This run uses the ASAP7 PDK with modified .lib files. The gates' delay, capacitance and power values were changed, so the results differ from those of the original ASAP7. The other PDK files (.lef, .gds, wire RC) are unchanged.

$ cat config.mk
export PLATFORM = asap7
export DESIGN_NAME = line_rasterizer
export DESIGN_NICKNAME = d
export VERILOG_FILES = /design/src/rtl/line_rasterizer.sv
export SDC_FILE = /design/constraint.sdc
export NUM_CORES = 1
export LEC_CHECK = 0
export BC_NLDM_LIB_FILES = /design/modified/asap7sc7p5t_AO_RVT_FF_nldm_211120.lib /design/modified/asap7sc7p5t_INVBUF_RVT_FF_nldm_220122.lib /design/modified/asap7sc7p5t_OA_RVT_FF_nldm_211120.lib /design/modified/asap7sc7p5t_SIMPLE_RVT_FF_nldm_211120.lib /design/modified/asap7sc7p5t_SEQ_RVT_FF_nldm_220123.lib
export BUFFER_PORTS_ARGS = -buffer_cell BUFx2_ASAP7_75t_R
export CAP_MARGIN = 10
export CORE_MARGIN = 1
export CORE_UTILIZATION = 42
export CORNER = BC
export DETAILED_ROUTE_END_ITERATION = 10
export GPL_ROUTABILITY_DRIVEN = 1
export PLACE_DENSITY_LB_ADDON = 0.15
export SLEW_MARGIN = 20
export SYNTH_ARGS = -nofsm -noshare
export SYNTH_HDL_FRONTEND = slang
export SYNTH_SLANG_ARGS = --single-unit
$ cat constraint.sdc
# times in ps, capacitances in fF
create_clock -name clk_i -period 490 [get_ports clk_i]
set_input_delay 49 -clock clk_i [delete_from_list [all_inputs] [get_ports clk_i]]
set_output_delay 49 -clock clk_i [all_outputs]
set_load 0.5 [all_outputs]
$ cat src/rtl/line_rasterizer.sv
// Bresenham line rasterizer: accepts one {x0,y0,x1,y1} descriptor and streams
// every pixel from point 0 to point 1 on a valid/ready pixel interface.
module line_rasterizer #(
    parameter int LINE_BITS = 7
) (
    input  logic                   clk_i,
    input  logic                   rst_i,
    input  logic                   line_valid_i,
    output logic                   line_ready_o,
    input  logic [4*LINE_BITS-1:0] line_i,
    input  logic                   flush_i,
    output logic                   pix_valid_o,
    input  logic                   pix_ready_i,
    output logic [LINE_BITS-1:0]   pix_x_o,
    output logic [LINE_BITS-1:0]   pix_y_o,
    output logic                   pix_last_o,
    output logic                   busy_o
);
    localparam int W = LINE_BITS;

    typedef enum logic [1:0] {IDLE, SETUP, STEP} state_e;

    state_e              state_q, state_d;
    logic [W-1:0]        x_q, x_d, y_q, y_d, x1_q, x1_d, y1_q, y1_d;
    logic signed [W+1:0] dx_q, dx_d, dy_q, dy_d, err_q, err_d;
    logic                sx_q, sx_d, sy_q, sy_d;   // 1 = step towards smaller coordinate
    logic                pix_valid_q, pix_last_q, busy_q;
    logic                pix_valid_d, pix_last_d, busy_d;

    logic signed [W+2:0] e2, dx_e, dy_e;
    logic [W-1:0]        adx, ady;
    logic                hs, step_x, step_y;

    always_comb begin
        state_d = state_q;
        x_d     = x_q;
        y_d     = y_q;
        x1_d    = x1_q;
        y1_d    = y1_q;
        dx_d    = dx_q;
        dy_d    = dy_q;
        err_d   = err_q;
        sx_d    = sx_q;
        sy_d    = sy_q;

        e2     = {err_q, 1'b0};
        dx_e   = {dx_q[W+1], dx_q};
        dy_e   = {dy_q[W+1], dy_q};
        step_x = (e2 >= dy_e);
        step_y = (e2 <= dx_e);
        // In SETUP the current point still holds (x0,y0).
        adx    = (x1_q >= x_q) ? x1_q - x_q : x_q - x1_q;
        ady    = (y1_q >= y_q) ? y1_q - y_q : y_q - y1_q;
        hs     = pix_valid_q && pix_ready_i;

        case (state_q)
            IDLE: begin
                if (!flush_i && line_valid_i) begin
                    x_d     = line_i[4*W-1 -: W];
                    y_d     = line_i[3*W-1 -: W];
                    x1_d    = line_i[2*W-1 -: W];
                    y1_d    = line_i[W-1:0];
                    state_d = SETUP;
                end
            end
            SETUP: begin
                if (flush_i) begin
                    state_d = IDLE;
                end else begin
                    dx_d    = {2'b00, adx};
                    dy_d    = -$signed({2'b00, ady});
                    sx_d    = (x1_q < x_q);
                    sy_d    = (y1_q < y_q);
                    err_d   = dx_d + dy_d;
                    state_d = STEP;
                end
            end
            STEP: begin
                if (flush_i) begin
                    state_d = IDLE;
                end else if (hs) begin
                    if (pix_last_q) begin
                        state_d = IDLE;
                    end else begin
                        if (step_x) x_d = sx_q ? x_q - 1'b1 : x_q + 1'b1;
                        if (step_y) y_d = sy_q ? y_q - 1'b1 : y_q + 1'b1;
                        err_d = err_q + (step_x ? dy_q : '0) + (step_y ? dx_q : '0);
                    end
                end
            end
            default: state_d = IDLE;
        endcase

        pix_valid_d = (state_d == STEP);
        busy_d      = (state_d != IDLE);
        pix_last_d  = (state_d == STEP) && (x_d == x1_d) && (y_d == y1_d);
    end

    always_ff @(posedge clk_i or posedge rst_i) begin
        if (rst_i) begin
            state_q     <= IDLE;
            x_q         <= '0;
            y_q         <= '0;
            x1_q        <= '0;
            y1_q        <= '0;
            dx_q        <= '0;
            dy_q        <= '0;
            err_q       <= '0;
            sx_q        <= 1'b0;
            sy_q        <= 1'b0;
            pix_valid_q <= 1'b0;
            pix_last_q  <= 1'b0;
            busy_q      <= 1'b0;
        end else begin
            state_q     <= state_d;
            x_q         <= x_d;
            y_q         <= y_d;
            x1_q        <= x1_d;
            y1_q        <= y1_d;
            dx_q        <= dx_d;
            dy_q        <= dy_d;
            err_q       <= err_d;
            sx_q        <= sx_d;
            sy_q        <= sy_d;
            pix_valid_q <= pix_valid_d;
            pix_last_q  <= pix_last_d;
            busy_q      <= busy_d;
        end
    end

    assign line_ready_o = (state_q == IDLE) && !flush_i && !rst_i;
    assign pix_valid_o  = pix_valid_q;
    assign pix_x_o      = x_q;
    assign pix_y_o      = y_q;
    assign pix_last_o   = pix_last_q;
    assign busy_o       = busy_q;
endmodule

$ cat asap7_excerpts/config.mk
# Some lines of asap7/config.mk
# A value set with ?= is a default, which the design's own settings replace.
export DONT_USE_CELLS          = *x1p*_ASAP7* *xp*_ASAP7*
export DONT_USE_CELLS          += SDF* ICG*
export IO_PLACER_H             ?= M4
export IO_PLACER_V             ?= M5
export PLACE_DENSITY ?= 0.60
export MIN_ROUTING_LAYER       ?= M2
export MIN_CLK_ROUTING_LAYER   ?= M4
export MAX_ROUTING_LAYER       ?= M7
$ cat asap7_excerpts/tech.lef
# Some lines of asap7/lef/asap7_tech_1x_201209.lef
LAYER M2
  TYPE ROUTING ;
  DIRECTION HORIZONTAL ;
  WIDTH 0.018 ;
  PITCH 0.045 0.036 ;
END M2
LAYER M3
  TYPE ROUTING ;
  DIRECTION VERTICAL ;
  PITCH 0.036 ;
  WIDTH 0.018 ;
END M3
LAYER M4
  TYPE ROUTING ;
  DIRECTION HORIZONTAL ;
  PITCH 0.048 ;
  WIDTH 0.024 ;
END M4
LAYER M5
  TYPE ROUTING ;
  DIRECTION VERTICAL ;
  PITCH 0.048 ;
  WIDTH 0.024 ;
END M5
LAYER M6
  TYPE ROUTING ;
  DIRECTION HORIZONTAL ;
  PITCH 0.064 ;
  WIDTH 0.032 ;
END M6
LAYER M7
  TYPE ROUTING ;
  DIRECTION VERTICAL ;
  PITCH 0.064 ;
  WIDTH 0.032 ;
  TYPE ROUTING ;
  DIRECTION VERTICAL ;
END M7
# Some lines of asap7/lef/asap7sc7p5t_28_R_1x_220121a.lef
SITE asap7sc7p5t
  CLASS CORE ;
  SIZE 0.054 BY 0.270 ;
END asap7sc7p5t
$ cat asap7_excerpts/setRC.tcl
# Some lines of asap7/setRC.tcl
# Resistance in kohm and capacitance in fF, per um of wire. Final timing uses extracted values instead.
set_layer_rc -layer M2 -resistance 4.62311E-02 -capacitance 1.84542E-01
set_layer_rc -layer M3 -resistance 3.63251E-02 -capacitance 1.53955E-01
set_layer_rc -layer M4 -resistance 2.03083E-02 -capacitance 1.89434E-01
set_layer_rc -layer M5 -resistance 1.93005E-02 -capacitance 1.71593E-01
set_layer_rc -layer M6 -resistance 1.18619E-02 -capacitance 1.76146E-01
set_layer_rc -layer M7 -resistance 1.25311E-02 -capacitance 1.47030E-01
set_wire_rc -signal -resistance 3.23151E-02 -capacitance 1.73323E-01
set_wire_rc -clock -resistance 5.13971E-02 -capacitance 1.44549E-01
$ cat asap7_excerpts/modified/cells.lib
/* modified .lib: these are not the original PDK's values */
/* An excerpt, not the whole library; the values are the modified ones that the flow read. It holds,
   for a selection of cell families, the type with the most total area after synthesis (run 1). Some
   cells of the worst setup path after synthesis (run 1) are included. Some of that path's arcs have
   their delay table, with only the index points near the path's slews and loads. Of an arc's
   conditions, only those that set its delay on the path are kept. Further tables are examples, with
   their first few index points only. Units and nominal conditions, the same in each file, are given
   once. Everything else is left out. */
/* /design/modified/asap7sc7p5t_AO_RVT_FF_nldm_211120.lib (modified) */
library (asap7sc7p5t_AO_RVT_FF_nldm_211120) {
  delay_model : table_lookup;
  capacitive_load_unit (1,ff);
  leakage_power_unit : "1pW";
  time_unit : "1ps";
  voltage_unit : "1V";
  input_threshold_pct_fall : 50;
  input_threshold_pct_rise : 50;
  nom_voltage : 0.77;
  output_threshold_pct_fall : 50;
  output_threshold_pct_rise : 50;
  slew_lower_threshold_pct_fall : 10;
  slew_lower_threshold_pct_rise : 10;
  slew_upper_threshold_pct_fall : 90;
  slew_upper_threshold_pct_rise : 90;
  lu_table_template (delay_template_7x7_x1) {
    variable_1 : input_net_transition;
    variable_2 : total_output_net_capacitance;
  }
  power_lut_template (power_template_7x7_x1) {
    variable_1 : input_transition_time;
    variable_2 : total_output_net_capacitance;
  }
  cell (AO21x1_ASAP7_75t_R) {
    area : 0.08748;
    leakage_power () {
      value : 102.519;
    }
    pin (Y) {
      direction : output;
      function : "(A1 * A2) + (B)";
      internal_power () {
        related_pin : "B";
        when : "(!A1 * !A2)";
        rise_power (power_template_7x7_x1) {
          index_1 ("5, 10, 20");
          index_2 ("0.72, 1.44, 2.88");
          values ( \
            "0.158195, 0.165637, 0.172091", \
            "0.150599, 0.156723, 0.163403", \
            "0.146152, 0.151703, 0.158758" \
          );
        }
      }
    }
    pin (A1) {
      direction : input;
      capacitance : 0.79361;
    }
    pin (A2) {
      direction : input;
      capacitance : 0.811741;
    }
    pin (B) {
      direction : input;
      capacitance : 0.812113;
    }
  }
  cell (AO221x2_ASAP7_75t_R) {
    area : 0.16038;
    pin (Y) {
      direction : output;
      function : "(A1 * A2) + (B1 * B2) + (C)";
      timing () {
        related_pin : "B1";
        timing_sense : positive_unate;
        timing_type : combinational;
        when : "(A1 * !A2 * B2 * !C)";
        cell_rise (delay_template_7x7_x1) {
          index_1 ("5, 10");
          index_2 ("1.44, 2.88");
          values ( \
            "29.6685, 33.8593", \
            "31.659, 36.0074" \
          );
        }
      }
    }
    pin (A1) {
      direction : input;
      capacitance : 0.670648;
    }
    pin (A2) {
      direction : input;
      capacitance : 0.626469;
    }
    pin (B1) {
      direction : input;
      capacitance : 0.730405;
    }
    pin (B2) {
      direction : input;
      capacitance : 0.687528;
    }
    pin (C) {
      direction : input;
      capacitance : 0.683517;
    }
  }
}
/* /design/modified/asap7sc7p5t_INVBUF_RVT_FF_nldm_220122.lib (modified) */
library (asap7sc7p5t_INVBUF_RVT_FF_nldm_211120) {
  lu_table_template (delay_template_7x7_x1) {
    variable_1 : input_net_transition;
    variable_2 : total_output_net_capacitance;
  }
  cell (BUFx2_ASAP7_75t_R) {
    area : 0.0729;
    leakage_power () {
      value : 156.561;
    }
    pin (Y) {
      direction : output;
      function : "A";
      timing () {
        related_pin : "A";
        timing_sense : positive_unate;
        timing_type : combinational;
        cell_rise (delay_template_7x7_x1) {
          index_1 ("5, 10, 20");
          index_2 ("1.44, 2.88");
          values ( \
            "12.9613, 15.2973", \
            "14.5188, 16.8487", \
            "17.2788, 19.5942" \
          );
        }
      }
    }
    pin (A) {
      direction : input;
      capacitance : 0.640517;
    }
  }
  cell (INVx1_ASAP7_75t_R) {
    area : 0.04374;
    leakage_power () {
      value : 54.1429;
    }
    pin (Y) {
      direction : output;
      function : "!A";
      timing () {
        related_pin : "A";
        timing_sense : negative_unate;
        timing_type : combinational;
        cell_fall (delay_template_7x7_x1) {
          index_1 ("20, 40");
          index_2 ("1.44, 2.88, 5.76");
          values ( \
            "11.481, 16.2256, 24.0116", \
            "14.7089, 21.1246, 30.7924" \
          );
        }
      }
    }
    pin (A) {
      direction : input;
      capacitance : 0.635856;
    }
  }
}
/* /design/modified/asap7sc7p5t_OA_RVT_FF_nldm_211120.lib (modified) */
library (asap7sc7p5t_OA_RVT_FF_nldm_211120) {
  lu_table_template (delay_template_7x7_x1) {
    variable_1 : input_net_transition;
    variable_2 : total_output_net_capacitance;
  }
  cell (OA21x2_ASAP7_75t_R) {
    area : 0.10206;
    leakage_power () {
      value : 255.729;
    }
    pin (Y) {
      direction : output;
      function : "(A1 * B) + (A2 * B)";
    }
    pin (A1) {
      direction : input;
      capacitance : 0.649275;
    }
    pin (A2) {
      direction : input;
      capacitance : 0.680915;
    }
    pin (B) {
      direction : input;
      capacitance : 0.668137;
    }
  }
  cell (OA22x2_ASAP7_75t_R) {
    area : 0.1458;
    pin (Y) {
      direction : output;
      function : "(A1 * B1) + (A1 * B2) + (A2 * B1) + (A2 * B2)";
      timing () {
        related_pin : "B1";
        timing_sense : positive_unate;
        timing_type : combinational;
        when : "(A1 * A2 * !B2)";
        cell_fall (delay_template_7x7_x1) {
          index_1 ("5, 10, 20");
          index_2 ("1.44, 2.88");
          values ( \
            "24.1669, 27.3842", \
            "25.6285, 28.8494", \
            "28.6424, 31.8359" \
          );
        }
      }
    }
    pin (A1) {
      direction : input;
      capacitance : 0.641355;
    }
    pin (A2) {
      direction : input;
      capacitance : 0.682071;
    }
    pin (B1) {
      direction : input;
      capacitance : 0.591363;
    }
    pin (B2) {
      direction : input;
      capacitance : 0.649116;
    }
  }
}
/* /design/modified/asap7sc7p5t_SIMPLE_RVT_FF_nldm_211120.lib (modified) */
library (asap7sc7p5t_SIMPLE_RVT_FF_nldm_250407) {
  lu_table_template (delay_template_7x7) {
    variable_1 : input_net_transition;
    variable_2 : total_output_net_capacitance;
  }
  power_lut_template (power_template_7x7) {
    variable_1 : input_transition_time;
    variable_2 : total_output_net_capacitance;
  }
  cell (AND2x2_ASAP7_75t_R) {
    area : 0.08748;
    cell_leakage_power : 215.679;
    leakage_power () {
      value : 215.679;
    }
    pin (Y) {
      direction : output;
      function : "(A * B)";
      timing () {
        related_pin : "A";
        timing_sense : positive_unate;
        timing_type : combinational;
        cell_rise (delay_template_7x7) {
          index_1 ("5, 10, 20");
          index_2 ("1.44, 2.88, 5.76");
          values ( \
            "14.5132, 16.9983, 21.2851", \
            "15.4819, 17.9646, 22.2458", \
            "17.2108, 19.7066, 24.0005" \
          );
        }
      }
    }
    pin (A) {
      direction : input;
      capacitance : 0.701253;
    }
    pin (B) {
      direction : input;
      capacitance : 0.715494;
    }
  }
  cell (FAx1_ASAP7_75t_R) {
    area : 0.20412;
    pin (CON) {
      direction : output;
      function : "(!A * !B) + (!A * !CI) + (!B * !CI)";
    }
    pin (SN) {
      direction : output;
      function : "(A * B * !CI) + (A * !B * CI) + (!A * B * CI) + (!A * !B * !CI)";
      timing () {
        related_pin : "CI";
        timing_sense : positive_unate;
        timing_type : combinational;
        when : "(!A * B)";
        cell_fall (delay_template_7x7) {
          index_1 ("5, 10, 20");
          index_2 ("2.88, 5.76");
          values ( \
            "53.402, 89.0951", \
            "54.9027, 90.6886", \
            "57.9584, 93.8075" \
          );
        }
      }
    }
    pin (A) {
      direction : input;
      capacitance : 2.26804;
    }
    pin (B) {
      direction : input;
      capacitance : 2.4886;
    }
    pin (CI) {
      direction : input;
      capacitance : 1.83293;
    }
  }
  cell (MAJx2_ASAP7_75t_R) {
    area : 0.13122;
    cell_leakage_power : 198.575;
    leakage_power () {
      value : 198.575;
    }
    pin (Y) {
      direction : output;
      function : "(A * B) + (A * C) + (B * C)";
    }
    pin (A) {
      direction : input;
      capacitance : 0.732699;
    }
    pin (B) {
      direction : input;
      capacitance : 1.38828;
    }
    pin (C) {
      direction : input;
      capacitance : 1.19554;
    }
  }
  cell (NAND2x1_ASAP7_75t_R) {
    area : 0.08748;
    cell_leakage_power : 147.506;
    leakage_power () {
      value : 147.506;
    }
    pin (Y) {
      direction : output;
      function : "(!A) + (!B)";
      timing () {
        related_pin : "A";
        timing_sense : negative_unate;
        timing_type : combinational;
        cell_rise (delay_template_7x7) {
          index_1 ("5, 10, 20");
          index_2 ("0.72, 1.44, 2.88");
          values ( \
            "7.98759, 10.0499, 14.0588", \
            "9.6758, 11.7504, 15.7866", \
            "12.6631, 15.1316, 19.3269" \
          );
        }
      }
    }
    pin (A) {
      direction : input;
      capacitance : 1.31636;
    }
    pin (B) {
      direction : input;
      capacitance : 1.31827;
    }
  }
  cell (NOR2x1_ASAP7_75t_R) {
    area : 0.08748;
    cell_leakage_power : 59.6348;
    leakage_power () {
      value : 59.6348;
    }
    pin (Y) {
      direction : output;
      function : "(!A * !B)";
      timing () {
        related_pin : "A";
        timing_sense : negative_unate;
        timing_type : combinational;
        cell_rise (delay_template_7x7) {
          index_1 ("5, 10, 20");
          index_2 ("0.72, 1.44, 2.88");
          values ( \
            "8.9924, 11.496, 16.3928", \
            "10.6076, 13.1912, 18.1125", \
            "12.6886, 15.7689, 21.2372" \
          );
        }
      }
    }
    pin (A) {
      direction : input;
      capacitance : 1.03497;
    }
    pin (B) {
      direction : input;
      capacitance : 1.04898;
    }
  }
  cell (OR2x2_ASAP7_75t_R) {
    area : 0.08748;
    cell_leakage_power : 226.414;
    leakage_power () {
      value : 226.414;
    }
    pin (Y) {
      direction : output;
      function : "(A) + (B)";
      timing () {
        related_pin : "B";
        timing_sense : positive_unate;
        timing_type : combinational;
        cell_fall (delay_template_7x7) {
          index_1 ("40, 80, 160");
          index_2 ("1.44, 2.88");
          values ( \
            "20.2846, 22.3061", \
            "25.3769, 27.4999", \
            "32.4394, 34.775" \
          );
        }
      }
    }
    pin (A) {
      direction : input;
      capacitance : 0.740614;
    }
    pin (B) {
      direction : input;
      capacitance : 0.737934;
    }
  }
  cell (TIEHIx1_ASAP7_75t_R) {
    area : 0.04374;
    cell_leakage_power : 1.29727;
    leakage_power () {
      value : 1.29727;
    }
    pin (H) {
      direction : output;
      function : "1";
    }
  }
  cell (XNOR2x2_ASAP7_75t_R) {
    area : 0.16038;
    cell_leakage_power : 308.73;
    leakage_power () {
      value : 308.73;
    }
    pin (Y) {
      direction : output;
      function : "(A * B) + (!A * !B)";
      timing () {
        related_pin : "B";
        timing_sense : non_unate;
        timing_type : combinational;
        cell_rise (delay_template_7x7) {
          index_1 ("10, 20, 40");
          index_2 ("1.44, 2.88");
          values ( \
            "21.313, 23.5338", \
            "23.8947, 26.1141", \
            "27.4243, 29.646" \
          );
        }
      }
      internal_power () {
        related_pin : "B";
        rise_power (power_template_7x7) {
          index_1 ("5, 10, 20");
          index_2 ("1.44, 2.88, 5.76");
          values ( \
            "1.16595, 1.18435, 1.19996", \
            "1.15481, 1.17211, 1.18868", \
            "1.14806, 1.1657, 1.18243" \
          );
        }
      }
    }
    pin (A) {
      direction : input;
      capacitance : 1.4502;
    }
    pin (B) {
      direction : input;
      capacitance : 1.35922;
    }
  }
}
/* /design/modified/asap7sc7p5t_SEQ_RVT_FF_nldm_220123.lib (modified) */
library (asap7sc7p5t_SEQ_RVT_FF_nldm_220123) {
  lu_table_template (delay_template_7x7) {
    variable_1 : input_net_transition;
    variable_2 : total_output_net_capacitance;
  }
  power_lut_template (passive_power_template_7x1) {
    variable_1 : input_transition_time;
  }
  cell (DFFASRHQNx1_ASAP7_75t_R) {
    area : 0.37908;
    leakage_power () {
      value : 318.421;
    }
    pin (QN) {
      direction : output;
      function : "IQN";
      timing () {
        related_pin : "CLK";
        timing_sense : non_unate;
        timing_type : rising_edge;
        cell_rise (delay_template_7x7) {
          index_1 ("5, 10");
          index_2 ("2.88, 5.76");
          values ( \
            "49.5468, 59.9022", \
            "51.1817, 61.5351" \
          );
        }
      }
    }
    pin (CLK) {
      direction : input;
      capacitance : 0.4629;
      internal_power () {
        when : "(!D * !RESETN * !SETN * !QN)";
        rise_power (passive_power_template_7x1) {
          index_1 ("5, 10, 20");
          values ( \
            "0.37464, 0.369219, 0.363969" \
          );
        }
      }
    }
    pin (D) {
      direction : input;
      capacitance : 0.573555;
    }
    pin (RESETN) {
      direction : input;
      capacitance : 0.738676;
    }
    pin (SETN) {
      direction : input;
      capacitance : 1.0713;
    }
    ff (IQN,IQNN) {
      clear : "!SETN";
      clocked_on : "CLK";
      next_state : "!D";
      preset : "!RESETN";
    }
  }
}
# results with the modified .lib
### Cells and area after synthesis (run 1), for the excerpt's cell types

Cells by type:

| library cell | count | area (µm²) |
|---|---|---|
| DFFASRHQNx1 | 58 | 21.987 |
| XNOR2x2 | 45 | 7.217 |
| AO21x1 | 50 | 4.374 |
| NAND2x1 | 47 | 4.112 |
| AND2x2 | 41 | 3.587 |
| INVx1 | 73 | 3.193 |
| MAJx2 | 24 | 3.149 |
| FAx1 | 15 | 3.062 |
| OA21x2 | 27 | 2.756 |
| OR2x2 | 20 | 1.750 |
| BUFx2 | 20 | 1.458 |
| NOR2x1 | 15 | 1.312 |
| AO221x2 | 3 | 0.481 |
| OA22x2 | 2 | 0.292 |
| TIEHIx1 | 1 | 0.044 |
| other types (30) | 149 | 18.546 |
| all cells | 590 | 77.318 |

### Cell delays on the worst setup path before layout (run 1)

OpenSTA, ideal clock, no wires.

| launch | value |
|---|---|
| kind | flip-flop to flip-flop |
| launch clock arrival | 0.0 ps |

Arcs:

| library cell | arc | edge in and out | input transition (ps) | output load (fF) | cell delay (ps) |
|---|---|---|---|---|---|
| DFFASRHQNx1 | CLK to QN | rise to rise | 0.0 | 2.90 | 48.0 |
| INVx1 | A to Y | rise to fall | 29.5 | 3.49 | 20.4 |
| OA211x2 | A2 to Y | fall to fall | 26.2 | 0.59 | 34.2 |
| OA22x2 | B1 to Y | fall to fall | 11.8 | 1.29 | 25.8 |
| OAI21x1 | A1 to Y | fall to rise | 11.0 | 0.56 | 11.5 |
| AO22x1 | B1 to Y | rise to rise | 13.8 | 2.36 | 31.0 |
| AOI21x1 | A1 to Y | rise to fall | 27.2 | 8.35 | 40.2 |
| OR2x2 | B to Y | fall to fall | 62.0 | 1.83 | 23.7 |
| FAx1 | CI to SN | fall to fall | 8.6 | 3.88 | 66.9 |
| MAJx2 | B to Y | fall to fall | 60.6 | 1.20 | 33.6 |
| MAJx2 | C to Y | fall to fall | 9.3 | 2.65 | 22.8 |
| MAJx2 | C to Y | fall to fall | 12.9 | 0.81 | 20.4 |
| AO21x1 | B to Y | fall to fall | 8.5 | 1.45 | 25.5 |
| OAI21x1 | B to Y | fall to rise | 17.1 | 2.63 | 13.9 |
| MAJx2 | C to Y | rise to rise | 39.4 | 0.71 | 21.7 |
| AO32x1 | A1 to Y | rise to rise | 8.2 | 1.36 | 27.9 |
| XNOR2x2 | B to Y | rise to rise | 20.7 | 0.73 | 22.9 |
| AO221x2 | B1 to Y | rise to rise | 6.9 | 0.57 | 27.9 |

| end of the path | value |
|---|---|
| arrival time | 518.2 ps |
| data required time | 473.7 ps |
| path slack | -44.5 ps |

# results with the modified .lib
==> flow_summary.yaml, run 1 <==
floorplan:
  dieArea_um2: 242
  core.rowCount: 49
  num_io_pins: 51
  core_area_um2: 179
  die-height_um: 15.6
  die_x_um: 15.6
  start_util_pct: 43.3
sta:
  drv_slew: 0
  slew_headroom_pct: 51.5
  rsz0062_at_grt: "true"
  worstMarginPinSlew_ps: 155
  finalCriticalPeriod_ps: 490
  whs_ps: 25.2
  fin_skew_ps: 3.98
  fin_ws_ps: -0.195
  period_share_pct: 100
  hold_viol_final: 0
  fmax_mhz: 2040
  setup_viol: 1
cts:
  cts-root-buf: "BUFx4"
  htreeDepth: 3
  clkLatencyLatePin_ps: 47
  cts_buffers: 9
  cts_tree: "built"
  cts_sinks: 58
  postCtsHoldBufs: 0
  cts_max_path_buffers: 2
  clkTransAtPathRegs_ps: 16
setup_path:
  r2r-end: "err_q[8]"
  r2r_slack_ps: -0.2
  crit_fanout: 4
  r2r_cells: 18
  worst_ep_arrival_time_ps: 522
  crit_type: "flip-flop to flip-flop"
  crit_required_ps: 521
  r2r-start: "err_q[0]"
  start_kind: "flip-flop"
  endpoint_kind: "flip-flop"
route:
  wl_per_cell_um: 2.05
  ant_nets: 0
  viasPerCell: 7.03
  drc: 0
  vias: 5873
  dr.first_iter.drc_count: 107
  firstDrtPassIters: 4
  totalWireLength_um: 1710
synth:
  netlist_area_um2: 77.3
  synthDistinctLibCells: 45
  syn-mean-instance-area_um2: 0.131
  ys_async_sr_fraction_pct: 100
  yosysWarnings: 1
  seq_area_frac_synth_pct: 28.4
  ys_seq_elements: 58
  synth-main-ff-cell: "DFFASRHQNx1"
  syn_inst: 590
run_status:
  status: "complete, but fails checks"
  violations: "setup timing"
global_routing:
  grt-busiest-layer: "M2"
  grt_pass1_wl_um: 2690
  grt_max_degree: 60
  grtUsagem3_pct: 17.8
  grtUsagem2_pct: 20.3
  grt.overflow.total: 0
  grt_usage_pct: 8.70
  m4_usage_pct: 2.21
  grt_pass1_vias: 5484
min_path:
  hold_start: "line_i[22]"
  hold_path_class: "input port to flip-flop"
  min_to: "pix_x_o[1]"
  holdPathStages: 2
placement:
  port_buffers: 50
  dp_hpwl_um: 1370
  gp_congestion: 0.566
layout:
  drive_gt1_share_pct: 43.8
  final_cell_mix: "73 x INVx1, 58 x DFFASRHQNx1, 58 x TIEHIx1, 50 x AO21x1, 50 x BUFx2"
  mostFrequentLayoutCell: "INVx1"
  diodes: 0
  area_growth_pct: 17.1
  nNetsFinal: 781
flow_run:
  cap_violations: 0
## registers in the layout (all words and copies together), names as in the netlist
signal / cells
dx_q: 7
pix_x_o: 7
pix_last_o: 1
state_q: 1
sy_q: 1
err_q: 9
x1_q: 7
busy_o: 1
pix_y_o: 7
sx_q: 1
y1_q: 7
dy_q: 8
pix_valid_o: 1
## routing by layer
metal  share of wire, %  wire [um]
M2                   40        685
M3                   49        846
M4                  8.2        140
M5                  2.3         39
M6                    0          0
M7                    0          0
## critical path, stage by stage (launching register included)
cell	delay [ps]
DFFASRHQNx1	50
INVx2	8
OA211x2	33
OA22x2	26
OAI21x1	13
AO22x2	28
AOI21x1	22
OR2x2	18
FAx1	38
AND2x2	28
MAJx2	24
MAJx2	23
MAJx2	21
AO21x1	26
OAI21x1	13
MAJx2	22
AO32x1	28
XNOR2x2	23
AO221x2	28
## cell families after synthesis
logic type	share of synthesized area, %
buffers and inverters	6.85
AO/OA/AOI/OAI	24.1
XOR/XNOR	12.0
adder cells (fa/ha/maj)	8.22
other	0.0566
AND/OR/NAND/NOR	20.3
flip-flops	28.4
## cells in the mapped netlist, drive strengths merged (13+ instances only)
cell / count / area [um2]
NAND2: 49 / 4.40
OA211: 15 / 1.75
DFFASRHQN: 58 / 22.0
OR3: 13 / 1.14
AND2: 41 / 3.59
NOR2: 15 / 1.31
AND3: 13 / 1.14
MAJ: 25 / 3.30
AO21: 52 / 4.58
INV: 80 / 3.75
OR2: 20 / 1.75
OA21: 27 / 2.76
XNOR2: 46 / 7.39
BUF: 21 / 1.55
FA: 15 / 3.06
## metrics by stage
stage | std cells | cell area (um2) | util (%) | TNS (ps) | worst slack [ps]
floorplan | 647 | 79.9 | - | -47.8 | -26.8
global placement | 816 | 88.6 | 49.6 | -14.5 | -14.3
detailed placement | 816 | 88.6 | 49.6 | -26.4 | -21.3
CTS | 835 | 90.5 | 50.6 | -6.41 | -6.41
global route | 836 | 90.5 | 50.7 | -11.2 | -11.0
finish | 836 | 90.5 | 50.7 | -0.195 | -0.195
## how the worst max path moves through the flow
stage | to | start
floorplan | err_q[8] | err_q[1]
global placement | err_q[8] | err_q[0]
detailed placement | err_q[8] | err_q[0]
CTS | err_q[8] | err_q[0]
global route | err_q[8] | err_q[0]
finish | err_q[8] | err_q[0]
## area by class of cell
type / instances / area (um2)
Sequential cell: 58 / 22.0
Fill cell: 982 / 88.1
Timing Repair Buffer: 96 / 7.73
Multi-Input combinational cell: 430 / 50.0
Clock inverter: 4 / 0.204
Inverter: 80 / 3.79
Clock buffer: 12 / 1.41
Tap cell: 98 / 2.86
Tie cell: 58 / 2.54
## timing repair
action / in CTS / in global routing
pin swaps: 4 / 3
gates resized for setup: 0 / 0
setup buffers: 3 / 1
setup endpoints to repair: 3 / 2
Power of run 1 is not shown: default switching activity piles up to over one toggle a cycle in this logic, so the estimate is an artifact.
==> run 2: changes to the inputs <==
- CORE_UTILIZATION: 42 -> 55
# results with the modified .lib
==> run 2 against run 1 <==
  * The run now ends clean
  * Setup slack improved by 1.8 ps
  * Non-clock buffer count did not move
  * Register-to-register slack improved by 2 ps
  * Count of clock-buffer cells in the layout fell by 1
  * Wire length fell by 4.3%
  * Die area fell by 21%
  * Clock skew fell by 0.79 ps
  * Cell count fell by 1.8%
  * Flip-flop and latch count did not move
  * Highest routed layer unchanged
==> flow_summary.yaml, run 2 (synthesis gave the netlist of run 1 again) <==
sta:
  rsz0062_at_grt: "true"
  fmax_mhz: 2050
  finalCriticalPeriod_ps: 488
  hold_viol_final: 0
  setup_viol: 0
  fin_skew_ps: 3.19
  drv_slew: 0
  whs_ps: 26.3
  slew_headroom_pct: 51.1
  worstMarginPinSlew_ps: 156
  period_share_pct: 99.7
  fin_ws_ps: 1.57
layout:
  finalInstanceArea_um2: 89.9
  area_growth_pct: 16.3
  nNetsFinal: 781
  mostFrequentLayoutCell: "INVx1"
  reg_top3: "err_q x9, dy_q x8"
  largest_register_ffs: 9
  final_cell_mix: "71 x INVx1, 58 x DFFASRHQNx1, 58 x TIEHIx1, 50 x AO21x1, 50 x BUFx2"
  diodes: 0
  fill_cells: 760
  multi_input_area_um2: 50.0
  utilization_pct: 65.5
  drive_gt1_share_pct: 43.8
  seq_area_um2: 22.0
  regMostFlops: "err_q"
cts:
  cts-root-buf: "BUFx4"
  cts_sinks: 58
  cts_buffers: 9
  clkLatencyLatePin_ps: 47
  cts_max_path_buffers: 2
  cts_tree: "built"
  clkTransAtPathRegs_ps: 14
  postCtsHoldBufs: 0
  htreeDepth: 3
placement:
  pre_cts_slack_ps: -22.2
  dp_hpwl_um: 1330
  gp_congestion: 0.584
  port_buffers: 50
  placed_cell_area_um2: 88.1
floorplan:
  start_util_pct: 56.3
  core.rowCount: 43
  num_io_pins: 51
  die_x_um: 13.9
  core_area_um2: 137
  dieArea_um2: 192
  die-height_um: 13.9
route:
  drt-m2-wl_um: 574
  m4WireLength_um: 187
  drc: 0
  wl_per_cell_um: 2.00
  ant_nets: 0
  vias: 5947
  m3WireLength_um: 830
  dr.first_iter.drc_count: 145
  firstDrtPassIters: 4
  viasPerCell: 7.24
  totalWireLength_um: 1640
setup_path:
  worst_ep_arrival_time_ps: 520
  r2r_cells: 19
  start_kind: "flip-flop"
  crit_required_ps: 521
  crit_type: "flip-flop to flip-flop"
  endpoint_kind: "flip-flop"
  crit_fanout: 4
global_routing:
  grt.overflow.total: 0
  grt_usage_pct: 10.7
  grt_pass1_vias: 5548
  grt_max_degree: 59
  grt_pass1_wl_um: 2650
min_path:
  holdPathStages: 2
  hold_path_class: "input port to flip-flop"
run_status:
  status: "complete, no violations"
flow_run:
  cap_violations: 0
==> run 2: cell count changes in the layout (fill, tap and decap cells not counted), sizes merged <==
cell and change:
BUF -1, INV -2
==> run 2: per-stage QoR <==
stage | cells | TNS [ps]
after floorplan | 647 | -47.8
after global routing | 821 | -13.1
after detailed placement | 803 | -27.3
final | 821 | 0
after global placement | 803 | -13.6
after CTS | 819 | -5.67
==> run 2: layout make-up <==
class,instances,area share (%)
clock buffer,11,1.41
clock inverter,2,0.0973
inverter,80,4.23
multi-input combinational,430,55.7
sequential,58,24.5
tap,86,2.79
tie,58,2.82
timing repair buffer,96,8.53
==> run 2: path summary, 6_finish.rpt <==
path                             from          to  slack, ps
setup reg to reg             err_q[1]    err_q[8]          2
hold / removal             line_i[22]  pix_x_o[1]         26
max in group asynchronous       rst_i  pix_y_o[4]        413
min in group asynchronous       rst_i     dx_q[0]         41
setup / recovery             err_q[1]    err_q[8]          2
hold reg to reg               dx_q[0]     dx_q[0]         59
==> run 2: repair_timing <==
item	in CTS	in global routing
setup buffers	3	2
pin swaps	4	4
resized for setup	0	1
endpoints found under the setup margin	3	2
==> run 2: metal layers <==
metal  vias to the layer above  GRT usage, %  share of wire (%)
M1                        2211             -                  -
M2                        3316          24.0                 35
M3                         371          22.3                 51
M4                          49          2.59                 11
M5                           0          3.21                2.9
M6                           0             0                  0
M7                           -             0                  0
==> run 2: worst max-delay path: stages, from the launching register on <==
cell and delay, ps:
DFFASRHQNx1 49, INVx2 10, BUFx3 16, AND2x2 15, OA22x2 21, OAI21x1 9
AO22x2 35, AOI21x1 23, OR2x2 19, FAx1 38, AND2x2 27, MAJx2 24
MAJx2 23, MAJx2 21, AO21x1 26, OAI21x1 13, MAJx2 22, AO32x1 29
XNOR2x2 23, AO221x2 28
Power of run 2 is left out for the same reason.
==> run 3: changes to the inputs <==
- CORE_UTILIZATION: 55 -> 61
- clock period: 490 -> 540 ps (I/O delays scaled with it)
# results with the modified .lib
==> run 3 against run 2 <==
  * Setup slack improved by 11 ps
  * Worst hold slack improved by 4.7 ps
  * Sequential share of layout area increased by 0.53 points
  * Register-to-register slack improved by 11 ps
  * Cell area decreased by 2.1%
  * Fmax decreased by 7.4%
  * Flip-flop and latch count unchanged
  * Via count decreased by 2.0%
  * Non-clock buffer count decreased by 23
  * Core utilization increased by 5.3 points
  * Critical path type unchanged
==> flow_summary.yaml, run 3 (synthesis gave the netlist of run 1 again) <==
global_routing:
  grt_max_degree: 60
  grt_pass1_wl_um: 2620
  grt.overflow.total: 0
  grt_usage_pct: 11.6
  grt_pass1_vias: 5398
cts:
  cts_sinks: 58
  cts_buffers: 9
  postCtsHoldBufs: 0
  post_cts_resized: 0
  clkTransAtPathRegs_ps: 15
  cts_max_path_buffers: 2
  htreeDepth: 3
  clkLatencyLatePin_ps: 48
  cts-root-buf: "BUFx4"
  cts_tree: "built"
layout:
  largest_register_ffs: 9
  fill_cells: 671
  seq_area_um2: 22.0
  multi_input_area_um2: 50.0
  drive_gt1_share_pct: 41.4
  diodes: 0
  final_cell_mix: "75 x INVx1, 58 x DFFASRHQNx1, 58 x TIEHIx1, 50 x AO21x1, 50 x BUFx2"
  mostFrequentLayoutCell: "INVx1"
  area_growth_pct: 13.8
  regMostFlops: "err_q"
  reg_top3: "err_q x9, dy_q x8"
  nNetsFinal: 758
floorplan:
  die_x_um: 13.3
  die-height_um: 13.3
  dieArea_um2: 176
  start_util_pct: 62.2
  num_io_pins: 51
  core.rowCount: 41
  core_area_um2: 124
route:
  firstDrtPassIters: 4
  drc: 0
  viasPerCell: 7.31
  dr.first_iter.drc_count: 157
  totalWireLength_um: 1640
  ant_nets: 0
  vias: 5826
  wl_per_cell_um: 2.05
sta:
  setup_viol: 0
  drv_slew: 0
  final.setup.tns_ps: 0
  hold_viol_final: 0
  fin_skew_ps: 2.98
  worstMarginPinSlew_ps: 154
  fmax_mhz: 1900
  slew_headroom_pct: 51.8
  period_share_pct: 97.7
  finalCriticalPeriod_ps: 527
  rsz0062_at_grt: "false"
setup_path:
  cp_cell_sequence: "INVx1 -> OA211x2 -> OA22x2 -> OAI21x1 -> AO22x1 -> AOI21x1 -> OR2x2 -> FAx1 -> AND2x2 -> MAJx2 -> MAJx2 -> MAJx2 -> AO21x1 -> OAI21x1 -> MAJx2 -> AO32x1 -> XNOR2x2 -> AO221x2"
  start_kind: "flip-flop"
  crit_type: "flip-flop to flip-flop"
  endpoint_kind: "flip-flop"
  cp_slowest_cell: "DFFASRHQNx1"
  crit_fanout: 5
  r2r-start: "err_q[0]"
  cp_top_family: "compound AO/OA/AOI/OAI gates"
  worst_ep_arrival_time_ps: 560
  path_common_cell: "MAJx2"
  crit_start: "err_q[0]"
  crit_required_ps: 573
  max_stage_delay_ps: 53
  path_buf_inv: 1
placement:
  port_buffers: 50
  dp_hpwl_um: 1300
  gp_congestion: 0.585
min_path:
  hold_path_class: "input port to flip-flop"
  hold_start: "line_i[22]"
flow_run:
  cap_violations: 0
run_status:
  status: "complete, no violations"
run 3: area by class of cell:
type | instances | area share [%]
multi-input cells | 430 | 56.8
clock buffers | 13 | 1.74
repair buffers | 73 | 6.43
flip-flops and latches | 58 | 25.0
clock inverters | 3 | 0.149
well taps | 82 | 2.72
inverters | 80 | 4.28
tie cells | 58 | 2.88
run 3: stage by stage:
step                      cells  area (um2)  setup WS [ps]  util, %  hold WS, ps
after global routing        797        88.0          0.440     70.8         27.5
after CTS                   795        87.8           6.57     70.6         29.2
after detailed placement    778        86.1           2.41     69.2         56.4
final                       797        88.0           12.7     70.8         31.0
after floorplan             647        79.8           5.53        -         54.0
after global placement      778        86.1           9.55     69.2         58.0
run 3: worst register-to-register path: stages, from the launching register on:
cell         delay (ps)
DFFASRHQNx1          53
INVx1                20
OA211x2              40
OA22x2               26
OAI21x1              12
AO22x1               31
AOI21x1              25
OR2x2                21
FAx1                 49
AND2x2               27
MAJx2                22
MAJx2                23
MAJx2                21
AO21x1               26
OAI21x1              15
MAJx2                23
AO32x1               28
XNOR2x2              23
AO221x2              28
run 3: timing repair:
action	CTS	global route
setup endpoints to repair	1	1
pin swaps	1	2
endpoints found under the hold margin	0	0
setup buffers	1	2
run 3: worst paths after layout:
| check | to | slack, ps | cells after the start |
|---|---|---|---|
| min in group asynchronous | dx_q[0] | 35 | 3 |
| setup / recovery | err_q[8] | 13 | 18 |
| hold reg to reg | dx_q[0] | 57 | 2 |
| setup reg to reg | err_q[8] | 13 | 18 |
| max in group asynchronous | pix_y_o[3] | 463 | 3 |
| hold / removal | pix_x_o[1] | 31 | 2 |
run 3: routing by layer:
layer  routed length (um)  share of wire [%]  vias up  GRT usage, %
M5                     31                1.9        0          2.66
M4                    189                 12       40          3.24
M6                      0                  0        0             0
M1                      -                  -     2167             -
M3                    857                 52      370          24.5
M2                    558                 34     3249          26.0
M7                      0                  0        -             0
Power of run 3 is left out for the same reason.
